<file path="config.mk">
export PLATFORM = ihp-sg13g2
export DESIGN_NAME = mc_controller
export DESIGN_NICKNAME = d
export VERILOG_FILES = /design/src/rtl/mc_controller.sv
export SDC_FILE = /design/constraint.sdc
export NUM_CORES = 1
export LEC_CHECK = 0
export BUFFER_PORTS_ARGS = -buffer_cell sg13g2_buf_4
export CORE_MARGIN = 22
export CORE_UTILIZATION = 25
export DETAILED_ROUTE_END_ITERATION = 8
export GPL_ROUTABILITY_DRIVEN = 0
export RECOVER_POWER = 25
export SETUP_SLACK_MARGIN = 0.15
export SYNTH_ARGS = -nofsm -noshare
export SYNTH_HDL_FRONTEND = slang
export SYNTH_SLANG_ARGS = --single-unit
</file>
<file path="constraint.sdc">
create_clock -name clk -period 1.07 [get_ports clk]
set_input_delay 0.107 -clock clk [delete_from_list [all_inputs] [get_ports clk]]
set_output_delay 0.107 -clock clk [all_outputs]
set_load 0.05 [all_outputs]
</file>
<file path="src/rtl/mc_controller.sv">
// ============================================================================
// Module  : mc_controller
// Purpose : Multicycle ARM control unit with main FSM, instruction decoder and
//           conditional-execution logic for ADD/SUB/AND/ORR, LDR/STR and B.
// Option  : MC_CTRL_CMP_EN adds CMP (cmd 1010, S=1) as a flag-only SUB.
// Rev     : 1.0  initial release
// ============================================================================
`default_nettype none

module mc_controller #(
  parameter logic [3:0] FLAGS_RST = 4'b0000
) (
  input  logic        clk,
  input  logic        reset,
  input  logic [31:0] Instr,
  input  logic [3:0]  ALUFlags,
  output logic        PCWrite,
  output logic        MemWrite,
  output logic        RegWrite,
  output logic        IRWrite,
  output logic        AdrSrc,
  output logic [1:0]  RegSrc,
  output logic [1:0]  ALUSrcA,
  output logic [1:0]  ALUSrcB,
  output logic [1:0]  ResultSrc,
  output logic [1:0]  ImmSrc,
  output logic [1:0]  ALUControl
);

  localparam logic [3:0] S_FETCH   = 4'd0;
  localparam logic [3:0] S_DECODE  = 4'd1;
  localparam logic [3:0] S_MEMADR  = 4'd2;
  localparam logic [3:0] S_MEMRD   = 4'd3;
  localparam logic [3:0] S_MEMWB   = 4'd4;
  localparam logic [3:0] S_MEMWR   = 4'd5;
  localparam logic [3:0] S_EXECR   = 4'd6;
  localparam logic [3:0] S_EXECI   = 4'd7;
  localparam logic [3:0] S_ALUWB   = 4'd8;
  localparam logic [3:0] S_BRANCH  = 4'd9;
  localparam logic [3:0] S_UNKNOWN = 4'd10;

  localparam logic [3:0] c_CMD_AND = 4'b0000;
  localparam logic [3:0] c_CMD_SUB = 4'b0010;
  localparam logic [3:0] c_CMD_ADD = 4'b0100;
  localparam logic [3:0] c_CMD_CMP = 4'b1010;
  localparam logic [3:0] c_CMD_ORR = 4'b1100;

  logic [3:0] r_state;
  logic [3:0] w_next;
  logic [3:0] r_flags;
  logic       r_condex;

  logic [1:0] w_op;
  logic [5:0] w_funct;
  logic [3:0] w_cmd;
  logic       w_s;
  logic [3:0] w_rd;
  logic       w_dp_ok;
  logic       w_is_cmp;
  logic       w_cond_ok;
  logic       w_exec;
  logic [1:0] w_flagw;

  logic       w_nextpc;
  logic       w_branch;
  logic       w_regw;
  logic       w_memw;
  logic       w_irw;
  logic       w_pcs;
  logic       w_unused_bits;

  assign w_op    = Instr[27:26];
  assign w_funct = Instr[25:20];
  assign w_cmd   = w_funct[4:1];
  assign w_s     = w_funct[0];
  assign w_rd    = Instr[15:12];
  assign w_unused_bits = ^{Instr[19:16], Instr[11:0]};

  assign w_dp_ok = (w_cmd == c_CMD_ADD) || (w_cmd == c_CMD_SUB) ||
                   (w_cmd == c_CMD_AND) || (w_cmd == c_CMD_ORR);

`ifdef MC_CTRL_CMP_EN
  assign w_is_cmp = (w_cmd == c_CMD_CMP) && w_s;
`else
  assign w_is_cmp = 1'b0;
`endif

  // Condition evaluated against the registered flags only, never ALUFlags
  always_comb begin
    w_cond_ok = 1'b0;
    case (Instr[31:28])
      4'b0000: w_cond_ok = r_flags[2];
      4'b0001: w_cond_ok = ~r_flags[2];
      4'b0010: w_cond_ok = r_flags[1];
      4'b0011: w_cond_ok = ~r_flags[1];
      4'b0100: w_cond_ok = r_flags[3];
      4'b0101: w_cond_ok = ~r_flags[3];
      4'b0110: w_cond_ok = r_flags[0];
      4'b0111: w_cond_ok = ~r_flags[0];
      4'b1000: w_cond_ok = r_flags[1] & ~r_flags[2];
      4'b1001: w_cond_ok = ~r_flags[1] | r_flags[2];
      4'b1010: w_cond_ok = (r_flags[3] == r_flags[0]);
      4'b1011: w_cond_ok = (r_flags[3] != r_flags[0]);
      4'b1100: w_cond_ok = ~r_flags[2] & (r_flags[3] == r_flags[0]);
      4'b1101: w_cond_ok = r_flags[2] | (r_flags[3] != r_flags[0]);
      4'b1110: w_cond_ok = 1'b1;
      default: w_cond_ok = 1'b0;
    endcase
  end

  assign w_exec     = (r_state == S_EXECR) || (r_state == S_EXECI);
  assign w_flagw[1] = w_exec & w_s;
  assign w_flagw[0] = w_exec & w_s &
                      ((w_cmd == c_CMD_ADD) || (w_cmd == c_CMD_SUB) || w_is_cmp);

  always_ff @(posedge clk or negedge reset) begin
    if (!reset) begin
      r_state <= S_FETCH;
    end else begin
      r_state <= w_next;
    end
  end

  always_ff @(posedge clk or negedge reset) begin
    if (!reset) begin
      r_flags  <= FLAGS_RST;
      r_condex <= 1'b0;
    end else begin
      if (r_state == S_DECODE) begin
        r_condex <= w_cond_ok;
      end
      if (r_condex && w_flagw[1]) begin
        r_flags[3:2] <= ALUFlags[3:2];
      end
      if (r_condex && w_flagw[0]) begin
        r_flags[1:0] <= ALUFlags[1:0];
      end
    end
  end

  always_comb begin
    w_next = S_FETCH;
    case (r_state)
      S_FETCH:  w_next = S_DECODE;
      S_DECODE: begin
        case (w_op)
          2'b01:   w_next = S_MEMADR;
          2'b00:   w_next = (w_dp_ok || w_is_cmp) ?
                            (w_funct[5] ? S_EXECI : S_EXECR) : S_UNKNOWN;
          2'b10:   w_next = S_BRANCH;
          default: w_next = S_UNKNOWN;
        endcase
      end
      S_MEMADR: w_next = w_funct[0] ? S_MEMRD : S_MEMWR;
      S_MEMRD:  w_next = S_MEMWB;
      S_EXECR,
      S_EXECI:  w_next = w_is_cmp ? S_FETCH : S_ALUWB;
      default:  w_next = S_FETCH;
    endcase
  end

  always_comb begin
    w_nextpc   = 1'b0;
    w_branch   = 1'b0;
    w_regw     = 1'b0;
    w_memw     = 1'b0;
    w_irw      = 1'b0;
    AdrSrc     = 1'b0;
    ALUSrcA    = 2'b00;
    ALUSrcB    = 2'b00;
    ResultSrc  = 2'b00;
    ALUControl = 2'b00;
    case (r_state)
      S_FETCH: begin
        ALUSrcA   = 2'b01;
        ALUSrcB   = 2'b10;
        ResultSrc = 2'b10;
        w_irw     = 1'b1;
        w_nextpc  = 1'b1;
      end
      S_DECODE: begin
        ALUSrcA   = 2'b01;
        ALUSrcB   = 2'b10;
        ResultSrc = 2'b10;
      end
      S_MEMADR: ALUSrcB = 2'b01;
      S_MEMRD:  AdrSrc = 1'b1;
      S_MEMWB: begin
        ResultSrc = 2'b01;
        w_regw    = 1'b1;
      end
      S_MEMWR: begin
        AdrSrc = 1'b1;
        w_memw = 1'b1;
      end
      S_EXECR,
      S_EXECI: begin
        ALUSrcB = (r_state == S_EXECI) ? 2'b01 : 2'b00;
        case (w_cmd)
          c_CMD_SUB: ALUControl = 2'b01;
          c_CMD_AND: ALUControl = 2'b10;
          c_CMD_ORR: ALUControl = 2'b11;
          c_CMD_CMP: ALUControl = 2'b01;
          default:   ALUControl = 2'b00;
        endcase
      end
      S_ALUWB:  w_regw = 1'b1;
      S_BRANCH: begin
        ALUSrcB   = 2'b01;
        ResultSrc = 2'b10;
        w_branch  = 1'b1;
      end
      default: ;
    endcase
  end

  assign w_pcs     = w_branch | (w_regw & (w_rd == 4'hF));
  assign PCWrite   = reset & (w_nextpc | (w_pcs & r_condex));
  assign RegWrite  = reset & w_regw & r_condex;
  assign MemWrite  = reset & w_memw & r_condex;
  assign IRWrite   = reset & w_irw;
  assign RegSrc[0] = (w_op == 2'b10);
  assign RegSrc[1] = (w_op == 2'b01) & ~w_funct[0];
  assign ImmSrc    = w_op;

endmodule

`default_nettype wire

</file>
# Word-level counts from Yosys, hierarchy flattened
# Cells that the tools add are included.
[word_totals] reg_bits=9 inputBits=38 output_inout_bits=17 wordCells=92
[op_classes] eq_ne=32 mux=17 bitwise_logic=22 reduce_logical=17
[ops] op="4-bit == test, second input constant" n=12
[ops] op="4-bit by 3-bit == test with 1-bit output, second input constant" n=9
[ops] op="4-bit by 2-bit == test with 1-bit output, second input constant" n=5
[ops] op="4-bit case mux with 5 select lines" n=1
[ops] op="1-bit case mux with 15 select lines" n=1
[ops] op="1-bit bitwise AND" n=13
[ops] op="4-bit logical NOT" n=3
[ops] op="2-bit case mux with 3 select lines" n=2
[ops] op="4-bit case mux with 3 select lines" n=1
[ops] op="2-bit OR reduction" n=6
[ops] op="4-bit by 1-bit == test with 1-bit output, second input constant" n=2
[ops] op="1-bit two-way mux" n=8
[ops] op="1-bit NOT" n=5
[ops] op="1-bit logical OR" n=4
[ops] op="4-bit two-way mux" n=1
[ops] op="1-bit OR" n=4
[ops] op="2-bit case mux with 2 select lines" n=1
[ops] op="3-bit two-way mux" n=1
[ops] op="3-bit OR reduction" n=1
[ops] op="2-bit by 1-bit == test with 1-bit output, second input constant" n=1
[ops] op="2-bit == test, second input constant" n=1
[ops] op="1-bit logical AND" n=2
[ops] op="2-bit logical NOT" n=1
[ops] op="2-bit two-way mux" n=1
[ops] op="other kinds (2)" n=2

# Logic depth before layout (Yosys ltp)
# Gate-level depths: netlist of run 1.
[logic_depth] depth_word=8 ltp_mapped=6 ltp_nobuf=5

# Worst setup path before layout of run 1
# Ideal clock, no wire load.
[synth_timing] path_type="flip-flop to output port" startpoint="reg r_state[3]" endpoint="out PCWrite" arrival_ns=1.573 required_ns=0.963 slack_ns=-0.610 path_stages_with_launch=6 path_buffers=1 cell_sequence="dfrbpq_1 > buf_1 > xnor2_1 > nor4_1 > nand4_1 > nand2_1"
[synth_via] elab_chain_cells=8 word_cells_on_any_way=13 classes_between="eq/ne (3); mux (3); bitwise (5); reduce/logical (2)"
[synth_rtl] item="start: declaration" line_no="48" text="logic [3:0] r_state;"
[synth_rtl] item="start signal: assignment" line_no="120" text="r_state <= w_next;"
[synth_rtl] item="4-bit == test or 4-bit by 3-bit == test with 1-bit output (tied branches)" line_no="173" text="case (r_state)"
[synth_rtl] item="2-bit OR reduction (no source line)"
[synth_rtl] item="1-bit two-way mux" line_no="173"
[synth_rtl] item="1-bit bitwise AND" line_no="217" text="assign w_pcs = w_branch | (w_regw & (w_rd == 4'hF));"
[synth_rtl] item="1-bit OR" line_no="217"
[synth_rtl] item="1-bit bitwise AND" line_no="218" text="assign PCWrite = reset & (w_nextpc | (w_pcs & r_condex));"
[synth_rtl] item="1-bit OR *" line_no="218"
[synth_rtl] item="1-bit bitwise AND *" line_no="218"
[synth_rtl] item="end: declaration" line_no="17" text="output logic PCWrite,"
# Every way passes the cells marked *; elsewhere a longest branch is shown, timed or not.

# Worst setup path in the final report of run 1
[layout_timing] startpoint="reg r_state[2]" endpoint="out ALUSrcB[0]"
[layout_via] elab_chain_cells=3 word_cells_on_any_way=11 classes_between="eq/ne (5); mux (2); reduce/logical (4)"
[layout_rtl] item="4-bit by 3-bit == test with 1-bit output (tied with other cells)" line_no="173, 198"
[layout_rtl] item="1-bit two-way mux (tied with other cells)" line_no="198" text="ALUSrcB = (r_state == S_EXECI) ? 2'b01 : 2'b00;"
[layout_rtl] item="2-bit case mux with 3 select lines *" line_no="173"
[layout_rtl] item="end: declaration" line_no="24" text="output logic [1:0] ALUSrcB,"
# Marked as above.

==> metrics.txt, run 1 <==
achievable frequency=971.1 MHz; antenna diode count=0; DR pass1 iterations=4; later-pin clock latency in the skew report=0.16 ns; Tap Count=0; Synth Area per Inst=13.44 µm²; Least-Margin Pin Slew=0.2266 ns; min cycle time layout=1.030 ns; Final ANT Viol Nets=0; Worst Path Required=0.96 ns; largest net degree at the start of global routing=9; Worst IR Drop VDD=14.11 mV; post-synthesis register bit count=9; CP arrival=0.92 ns; commonest non-fill, non-tap cells in the layout=buf_4, buf_1, buf_8, nand2_1, nor2_1; # fillers=361; Syn. warnings=1; Layout Skew=0.0001108 ns; Clock transition at path regs=0.04 ns; CTS tree=built; top post-synthesis cells by area=dfrbpq_1, nand2_1, nor4_1; share of cells above drive strength 1=43.20%; CP Cell Sequence=buf_4 -> xnor2_1 -> nand2_1 -> o21ai_1 -> buf_4; GRT Total Usage=3.687%; CTS root buffer=buf_4; static leakage power=230.8 nW; CTS Buf Count=3; start point of the worst hold path=ALUFlags[1]; final critical-path share of the clock period=96.24%; post-synth top area cell=dfrbpq_1; Die Ht=120.9 µm; CP startpoint=r_state[2]; HPWL Detailed=3202 µm; antenna violations before repair=0; Seq/Total Area, Yosys=29.82%; most used cell along the critical path=buf_4; CP max-delay cell=dfrbpq_2; worst-path fanout max=7; Starting Density=25.47%; Yosys cell types=28; max_cap viols=0; core area=0.005806 mm²; drt via density=5.633; PD cells=999.3 mW/mm²; CTS H-tree lvls=1; cts-stage hold buffer count=0; CTS max path bufs=2; detailed-route via count=952; final hold viol count=0; port buffer count=37; number of core rows=20; buffer and inverter count on the worst path=2; Post-Synthesis Cells=110; CP endpoint kind=primary output; max_slew headroom=90.96%; Yosys top cell area share=29.82%; initial drt markers=39; number of remaining DRC errors=0; vias in the first global route=911; most common cell after layout, fill and taps aside=buf_4; DIE WIDTH=120.9 µm; clk sinks=9; Final TNS setup=0 ns; delay of the slowest cell on the worst path=0.20 ns; top_reg_cell synth=dfrbpq_1; Synth Cell Area=0.001479 mm²; Synthesized Nets=148; cell family with most CP delay=buffers and inverters; grt ovf=0; Placed Area=0.002067 mm²; Worst setup SP type=register; status=finished clean; routed length per instance=23.83 µm; Setup Viol. Count Final=0; global-route wire length before repair=6012 µm; synth-to-layout area growth=65.03%; final instance area=0.002440 mm²; hold crit path type=input port to register; RSZ-0062 raised after global routing=yes; max-fanout violation count=0; hold_ws=0.1101 ns; number of I/O pins=55; Final Max Slew Viols=0; critical path type=register to primary output; layout net count=208; die area=0.01462 mm²; FF-to-FF Start=r_state[1]; routed wire length=4027 µm
## Yosys cell counts, types with 3 or more instances
master,count
inv_1,5
nand2_1,11
buf_1,8
xor2_1,4
nor3_1,5
a21oi_1,6
nor2_1,10
a22oi_1,3
o21ai_1,6
xnor2_1,4
mux2_1,4
nor4_1,7
dfrbpq_1,9
and2_1,3
nor2b_1,7
## through the flow
stage	std cells	setup slack (ns)	util (%)	total power [W]
after global placement	149	0.05191	35.59	0.001856
final	169	0.04021	42.03	0.002439
after detailed placement	149	0.04821	35.59	0.001881
after CTS	162	0.04111	40.31	0.002298
after global routing	169	-0.01256	42.03	0.002557
after floorplan	110	-0.1750	-	0.001661
## registers in the layout, summed over array words and instances, names as in the netlist
| register | cells |
|---|---|
| r_flags | 4 |
| r_state | 4 |
| r_condex | 1 |
## worst reg2reg max path, stage delays in order, from the launching register on
cell      delay (ns)
dfrbpq_2        0.25
buf_8           0.10
nand4_1         0.15
nor4_2          0.21
mux2_1          0.20
## power breakdown
part / switching, W / internal, W
clock: 0.0000735 / 0.000105
combinational: 0.000782 / 0.000758
sequential: 0.0000830 / 0.000637
## per-layer routing
| layer | up-vias | global-route usage [%] | share of wire (%) | routed length, µm |
|---|---|---|---|---|
| Metal2 | 429 | 10.33 | 60 | 2425 |
| Metal5 | - | 0 | 0 | 0 |
| Metal1 | 498 | - | - | - |
| Metal3 | 25 | 4.979 | 37 | 1495 |
| Metal4 | 0 | 0.2018 | 2.7 | 107 |
## cell type report
cell class / instances / area, µm² / area share [%]
Tie cell: 1 / 7.258 / 0.2974
Clock buffer: 3 / 43.55 / 1.784
Multi-Input combinational cell: 86 / 1011 / 41.41
Clock inverter: 1 / 5.443 / 0.2230
Sequential cell: 9 / 451.8 / 18.51
Inverter: 5 / 29.03 / 1.190
Timing Repair Buffer: 64 / 892.7 / 36.58
## what timing repair did
action / in CTS / in global routing
pin swaps: 17 / 10
setup buffers: 9 / 7
gates resized for setup: 28 / 8
endpoints found under the setup margin: 15 / 17
## final timing paths
path / endpoint / slack (ns) / depth (start not counted)
max reg2reg: r_flags[0] / 0.05 / 4
min: r_flags[1] / 0.11 / 3
max: ALUSrcB[0] / 0.04 / 5
min in group asynchronous: r_state[1] / 0.19 / 1
min reg2reg: r_flags[1] / 0.34 / 2
max in group asynchronous: r_flags[2] / 0.60 / 2
## logic make-up after synthesis
kind of cell	Yosys count	synth area share (%)
and+or+nand+nor	56	34.97
AOI/OAI and AO/OA	16	10.42
buffers and inverters	14	8.835
DFF	9	29.82
xor gates and xnor gates	8	7.853
muxes	6	7.608
other	1	0.4908
No activity file was read; power rests on OpenSTA's default activity.
==> run 2: changes to the inputs <==
--- a/config.mk
+++ b/config.mk
@@ -6,11 +6,14 @@
 export NUM_CORES = 1
 export LEC_CHECK = 0
 export BUFFER_PORTS_ARGS = -buffer_cell sg13g2_buf_4
+export CAP_MARGIN = 15
 export CORE_MARGIN = 22
 export CORE_UTILIZATION = 25
+export CTS_BUF_LIST = sg13g2_buf_8
 export DETAILED_ROUTE_END_ITERATION = 8
 export GPL_ROUTABILITY_DRIVEN = 0
 export RECOVER_POWER = 25
+export REMOVE_ABC_BUFFERS = 1
 export SETUP_SLACK_MARGIN = 0.15
 export SYNTH_ARGS = -nofsm -noshare
 export SYNTH_HDL_FRONTEND = slang
==> metrics.txt, run 2 (same netlist as run 1, synthesis figures left out) <==
status=finished clean; layout net count=202; delay of the slowest cell on the worst path=0.18 ns; CTS max path bufs=2; max-fanout violation count=0; hold crit path type=input port to register; CTS root buffer=buf_8; Placed Area=0.001985 mm²; number of I/O pins=55; commonest non-fill, non-tap cells in the layout=buf_4, buf_8, buf_1, nand2_1, nor2_1; CP arrival=0.94 ns; cts-stage hold buffer count=0; Die Ht=120.9 µm; Worst IR Drop VDD=4.507 mV; max_slew headroom=91.16%; share of cells above drive strength 1=42.33%; later-pin clock latency in the skew report=0.12 ns; clock network power share=12.2%; Worst setup SP type=register; antenna violations before repair=0; drt via density=5.564; hold_ws=0.1443 ns; max_cap viols=0; antenna diode count=0; CP max-delay cell=dfrbpq_2; Clock transition at path regs=0.02 ns; Worst Path Required=0.96 ns; vias in the first global route=916; die area=0.01462 mm²; Layout Skew=0.0009675 ns; number of core rows=20; static leakage power=235.1 nW; synth-to-layout area growth=60.49%; clk sinks=9; CTS Buf Count=3; CP endpoint kind=primary output; routed wire length=3983 µm; GRT Total Usage=3.623%; RSZ-0062 raised after global routing=yes; register area=450.0 µm²; Final Max Slew Viols=0; # fillers=364; largest registers=r_flags x4, r_state x4, r_condex x1; Sw Share=37.77%; PD cells=1042 mW/mm²; DIE WIDTH=120.9 µm; final hold viol count=0; number of remaining DRC errors=0; Tap Count=0; Final TNS setup=0 ns; final critical-path share of the clock period=98.14%; multi-input logic area=987.0 µm²; worst-path fanout max=3; achievable frequency=952.3 MHz; CTS tree=built; largest net degree at the start of global routing=9; min cycle time layout=1.050 ns; routed length per instance=24.44 µm; NetSw=0.0009343 W; critical path type=register to primary output; most common cell after layout, fill and taps aside=buf_4; buffer and inverter count on the worst path=2; Power, Total=0.002474 W; global-route wire length before repair=5839 µm; most used cell along the critical path=buf_8; Final ANT Viol Nets=0; grt ovf=0; CP Cell Sequence=buf_8 -> xnor2_1 -> nor4_2 -> nand4_1 -> nand2_1 -> buf_8; cell family with most CP delay=simple AND/OR/NAND/NOR gates; Starting Density=25.47%; CTS H-tree lvls=1; detailed-route via count=907; Least-Margin Pin Slew=0.2216 ns; Setup Viol. Count Final=0; Internal=0.001539 W; port buffer count=37; initial drt markers=27; core area=0.005806 mm²; fraction of power consumed by combinational cells=58.2%; HPWL Detailed=3050 µm; Finished Core Util=40.88%; DR pass1 iterations=4; Flop pwr share=29.7%; final instance area=0.002373 mm²
==> run 2: changes by cell type in the layout (fill, tap and decap cells not counted) <==
cell / change
dfrbpq_1: +1
nor4_2: -2
buf_8: +2
buf_4: -5
dfrbpq_2: -1
or2_1: +1
buf_2: +3
nor4_1: +2
or2_2: -1
buf_1: -6
==> run 2: worst paths after layout <==
path | start | endpoint | slack, ns | cells past startpoint
setup reg to reg | r_state[2] | r_flags[0] | 0.10 | 4
setup / recovery | r_state[2] | PCWrite | 0.02 | 6
max in group asynchronous | reset | r_flags[2] | 0.55 | 2
min in group asynchronous | reset | r_state[0] | 0.23 | 1
hold / removal | ALUFlags[1] | r_flags[1] | 0.14 | 3
hold reg to reg | r_flags[1] | r_flags[1] | 0.33 | 2
==> run 2: area by class of cell <==
type	instances	share of cell area (%)
multi-input combinational	86	41.59
timing repair buffer	58	34.71
sequential	9	18.96
clock buffer	3	2.982
inverter	5	1.223
tie	1	0.3058
clock inverter	1	0.2294
==> run 2: timing repair <==
action                     CTS  global route
pin swaps                   10            10
gates resized for setup     31             9
setup buffers                9             3
setup endpoints to repair   15            17
==> run 2: metal layers <==
layer	wire [µm]	vias up	GRT usage, %
Metal3	1609	10	5.229
Metal5	0	-	0
Metal2	2304	410	9.889
Metal4	68	0	0
Metal1	-	487	-
==> run 2: metrics by stage <==
step           setup slack, ns  instances
3_5_place_dp           0.04663        147
4_1_cts                0.01777        160
3_3_place_gp           0.06162        147
5_1_grt               -0.01084        163
6_report               0.01992        163
2_1_floorplan          -0.5521        101
==> run 2: worst min-delay path, stage by stage <==
cell and delay [ns]:
buf_4 0.06, nand2_1 0.03, o21ai_1 0.04
==> run 2: power by group through the flow <==
| stage | registers (W) | clock network (W) | logic (W) |
|---|---|---|---|
| after global placement | 0.000706 | 0 | 0.00109 |
| after CTS | 0.000731 | 0.000298 | 0.00133 |
| final | 0.000734 | 0.000301 | 0.00144 |
| after global routing | 0.000745 | 0.000320 | 0.00152 |
| after floorplan | 0.000728 | 0 | 0.000667 |
| after detailed placement | 0.000711 | 0 | 0.00110 |
==> run 3: changes to the inputs <==
--- a/config.mk
+++ b/config.mk
@@ -7,11 +7,12 @@
 export LEC_CHECK = 0
 export BUFFER_PORTS_ARGS = -buffer_cell sg13g2_buf_4
 export CAP_MARGIN = 15
-export CORE_MARGIN = 22
-export CORE_UTILIZATION = 25
+export CORE_AREA = 22 22 85 88
 export CTS_BUF_LIST = sg13g2_buf_8
 export DETAILED_ROUTE_END_ITERATION = 8
+export DIE_AREA = 0 0 107 110
 export GPL_ROUTABILITY_DRIVEN = 0
+export PLACE_DENSITY = 0.72
 export RECOVER_POWER = 25
 export REMOVE_ABC_BUFFERS = 1
 export SETUP_SLACK_MARGIN = 0.15
==> metrics.txt, run 3 (same netlist as run 1, synthesis figures left out) <==
core area=0.004041 mm²; Placed Area=0.001980 mm²; Die Ht=110 µm; routed wire length=4130 µm; max_slew headroom=91.03%; commonest non-fill, non-tap cells in the layout=buf_4, buf_1, buf_8, nand2_1, nor2_1; RSZ-0062 raised after global routing=yes; Final ANT Viol Nets=0; largest net degree at the start of global routing=9; Flop pwr share=28.8%; port buffer count=37; DIE WIDTH=107 µm; max_cap viols=0; Metal4 WL=74 µm; reg2reg end=r_flags[0]; start point of the worst hold path=ALUFlags[1]; PD cells=1040 mW/mm²; antenna violations before repair=0; FF-to-FF Start=r_state[2]; setup ws final=-0.04188 ns; CTS max path bufs=2; layout net count=209; fraction of power consumed by combinational cells=60.0%; DR pass1 iterations=4; Internal=0.001605 W; later-pin clock latency in the skew report=0.12 ns; vias in the first global route=905; detailed-route via count=919; global-route wire length before repair=5760 µm; final instance area=0.002475 mm²; max-fanout violation count=0; Layout Skew=0.001165 ns; cts-stage hold buffer count=0; share of cells above drive strength 1=42.94%; Clock transition at path regs=0.02 ns; reg2reg setup slack=0.04 ns; Worst Path Required=0.96 ns; Starting Density=36.60%; routed length per instance=24.29 µm; Worst setup SP type=register; WL Metal3=1477 µm; critical path type=register to primary output; CP endpoint kind=primary output; CTS root buffer=buf_8; Worst IR Drop VDD=12.24 mV; failing checks=negative setup slack; Finished Core Util=61.25%; status=finished, violations left; Tap Count=0; hold crit path type=input port to register; drt via density=5.406; Setup Viol. Count Final=1; worst-path fanout max=6; CTS H-tree lvls=1; clock network power share=11.2%; final critical-path share of the clock period=103.9%; final hold viol count=0; min cycle time layout=1.112 ns; HPWL Detailed=2951 µm; clk sinks=9; Sw Share=37.66%; CTS Buf Count=3; number of I/O pins=55; Power, Total=0.002575 W; most common cell after layout, fill and taps aside=buf_4; CP arrival=1.00 ns; achievable frequency=899.4 MHz; NetSw=0.0009698 W; initial drt markers=99; Metal2 wire length=2579 µm; Least-Margin Pin Slew=0.2248 ns; Final Max Slew Viols=0; Worst Hold Endpoint=r_flags[1]; r2r worst-path depth=4; die area=0.01177 mm²; antenna diode count=0; GRT Total Usage=4.493%; CTS tree=built; number of core rows=17; largest registers=r_flags x4, r_state x4, r_condex x1; cell depth of the worst hold path=3; static leakage power=122.0 nW; synth-to-layout area growth=67.36%; number of remaining DRC errors=0; grt ovf=0
run 3: cell types whose count changed in the layout (fill, tap and decap cells not counted), moves of 2 or more:
cell	before	now
nor4_2	5	7
buf_4	25	27
nor4_1	3	1
buf_1	15	20
run 3: timing repair:
action                                  4_1_cts  5_1_grt
pin swaps                                    14       16
endpoints found under the hold margin         0        0
gates resized for setup                      30       15
setup buffers                                10        9
endpoints found under the setup margin       15       16
run 3: final cells by class:
class | count | area [µm²]
Clock inverter | 1 | 5.443
Multi-Input combinational cell | 86 | 1009
Inverter | 5 | 27.22
Tie cell | 1 | 7.258
Sequential cell | 9 | 451.8
Timing Repair Buffer | 65 | 903.6
Clock buffer | 3 | 70.76
Fill cell | 214 | 1566
run 3: critical path: stages, from the launching register on:
cell,delay (ns)
dfrbpq_2,0.19
buf_8,0.08
buf_1,0.09
buf_2,0.10
nand2b_2,0.08
nor4_2,0.19
buf_8,0.15
run 3: worst max-delay path by stage:
stage	from	endpoint	slack (ns)	depth (start not counted)
after floorplan	r_state[3]	PCWrite	-0.55	4
after global placement	r_state[2]	PCWrite	0.07	6
after detailed placement	r_state[2]	r_flags[0]	0.04	4
after CTS	r_state[2]	PCWrite	0.02	6
after global routing	r_state[2]	MemWrite	-0.08	6
final	r_state[2]	MemWrite	-0.04	6
run 3: layer usage:
metal,share of wire (%),up-vias,global-route usage [%]
Metal1,-,502,-
Metal2,62,403,12.79
Metal3,36,14,5.955
Metal4,1.8,0,0
Metal5,0,-,0
run 3: stage by stage:
step	setup WS (ns)	TNS, ns	hold slack [ns]	cells
after floorplan	-0.5521	-1.224	0.2026	101
after global placement	0.06617	0	0.2720	147
after detailed placement	0.04004	0	0.2726	147
after CTS	0.02295	0	0.1456	161
after global routing	-0.07761	-0.2010	0.1487	170
final	-0.04188	-0.04188	0.1449	170
run 3: power groups by stage:
stage / logic [W] / registers (W) / clock network [W]
4_1_cts: 0.00133 / 0.000730 / 0.000291
5_1_grt: 0.00163 / 0.000753 / 0.000301
3_3_place_gp: 0.00109 / 0.000704 / 0
2_1_floorplan: 0.000667 / 0.000728 / 0
3_5_place_dp: 0.00110 / 0.000707 / 0
6_report: 0.00154 / 0.000741 / 0.000289
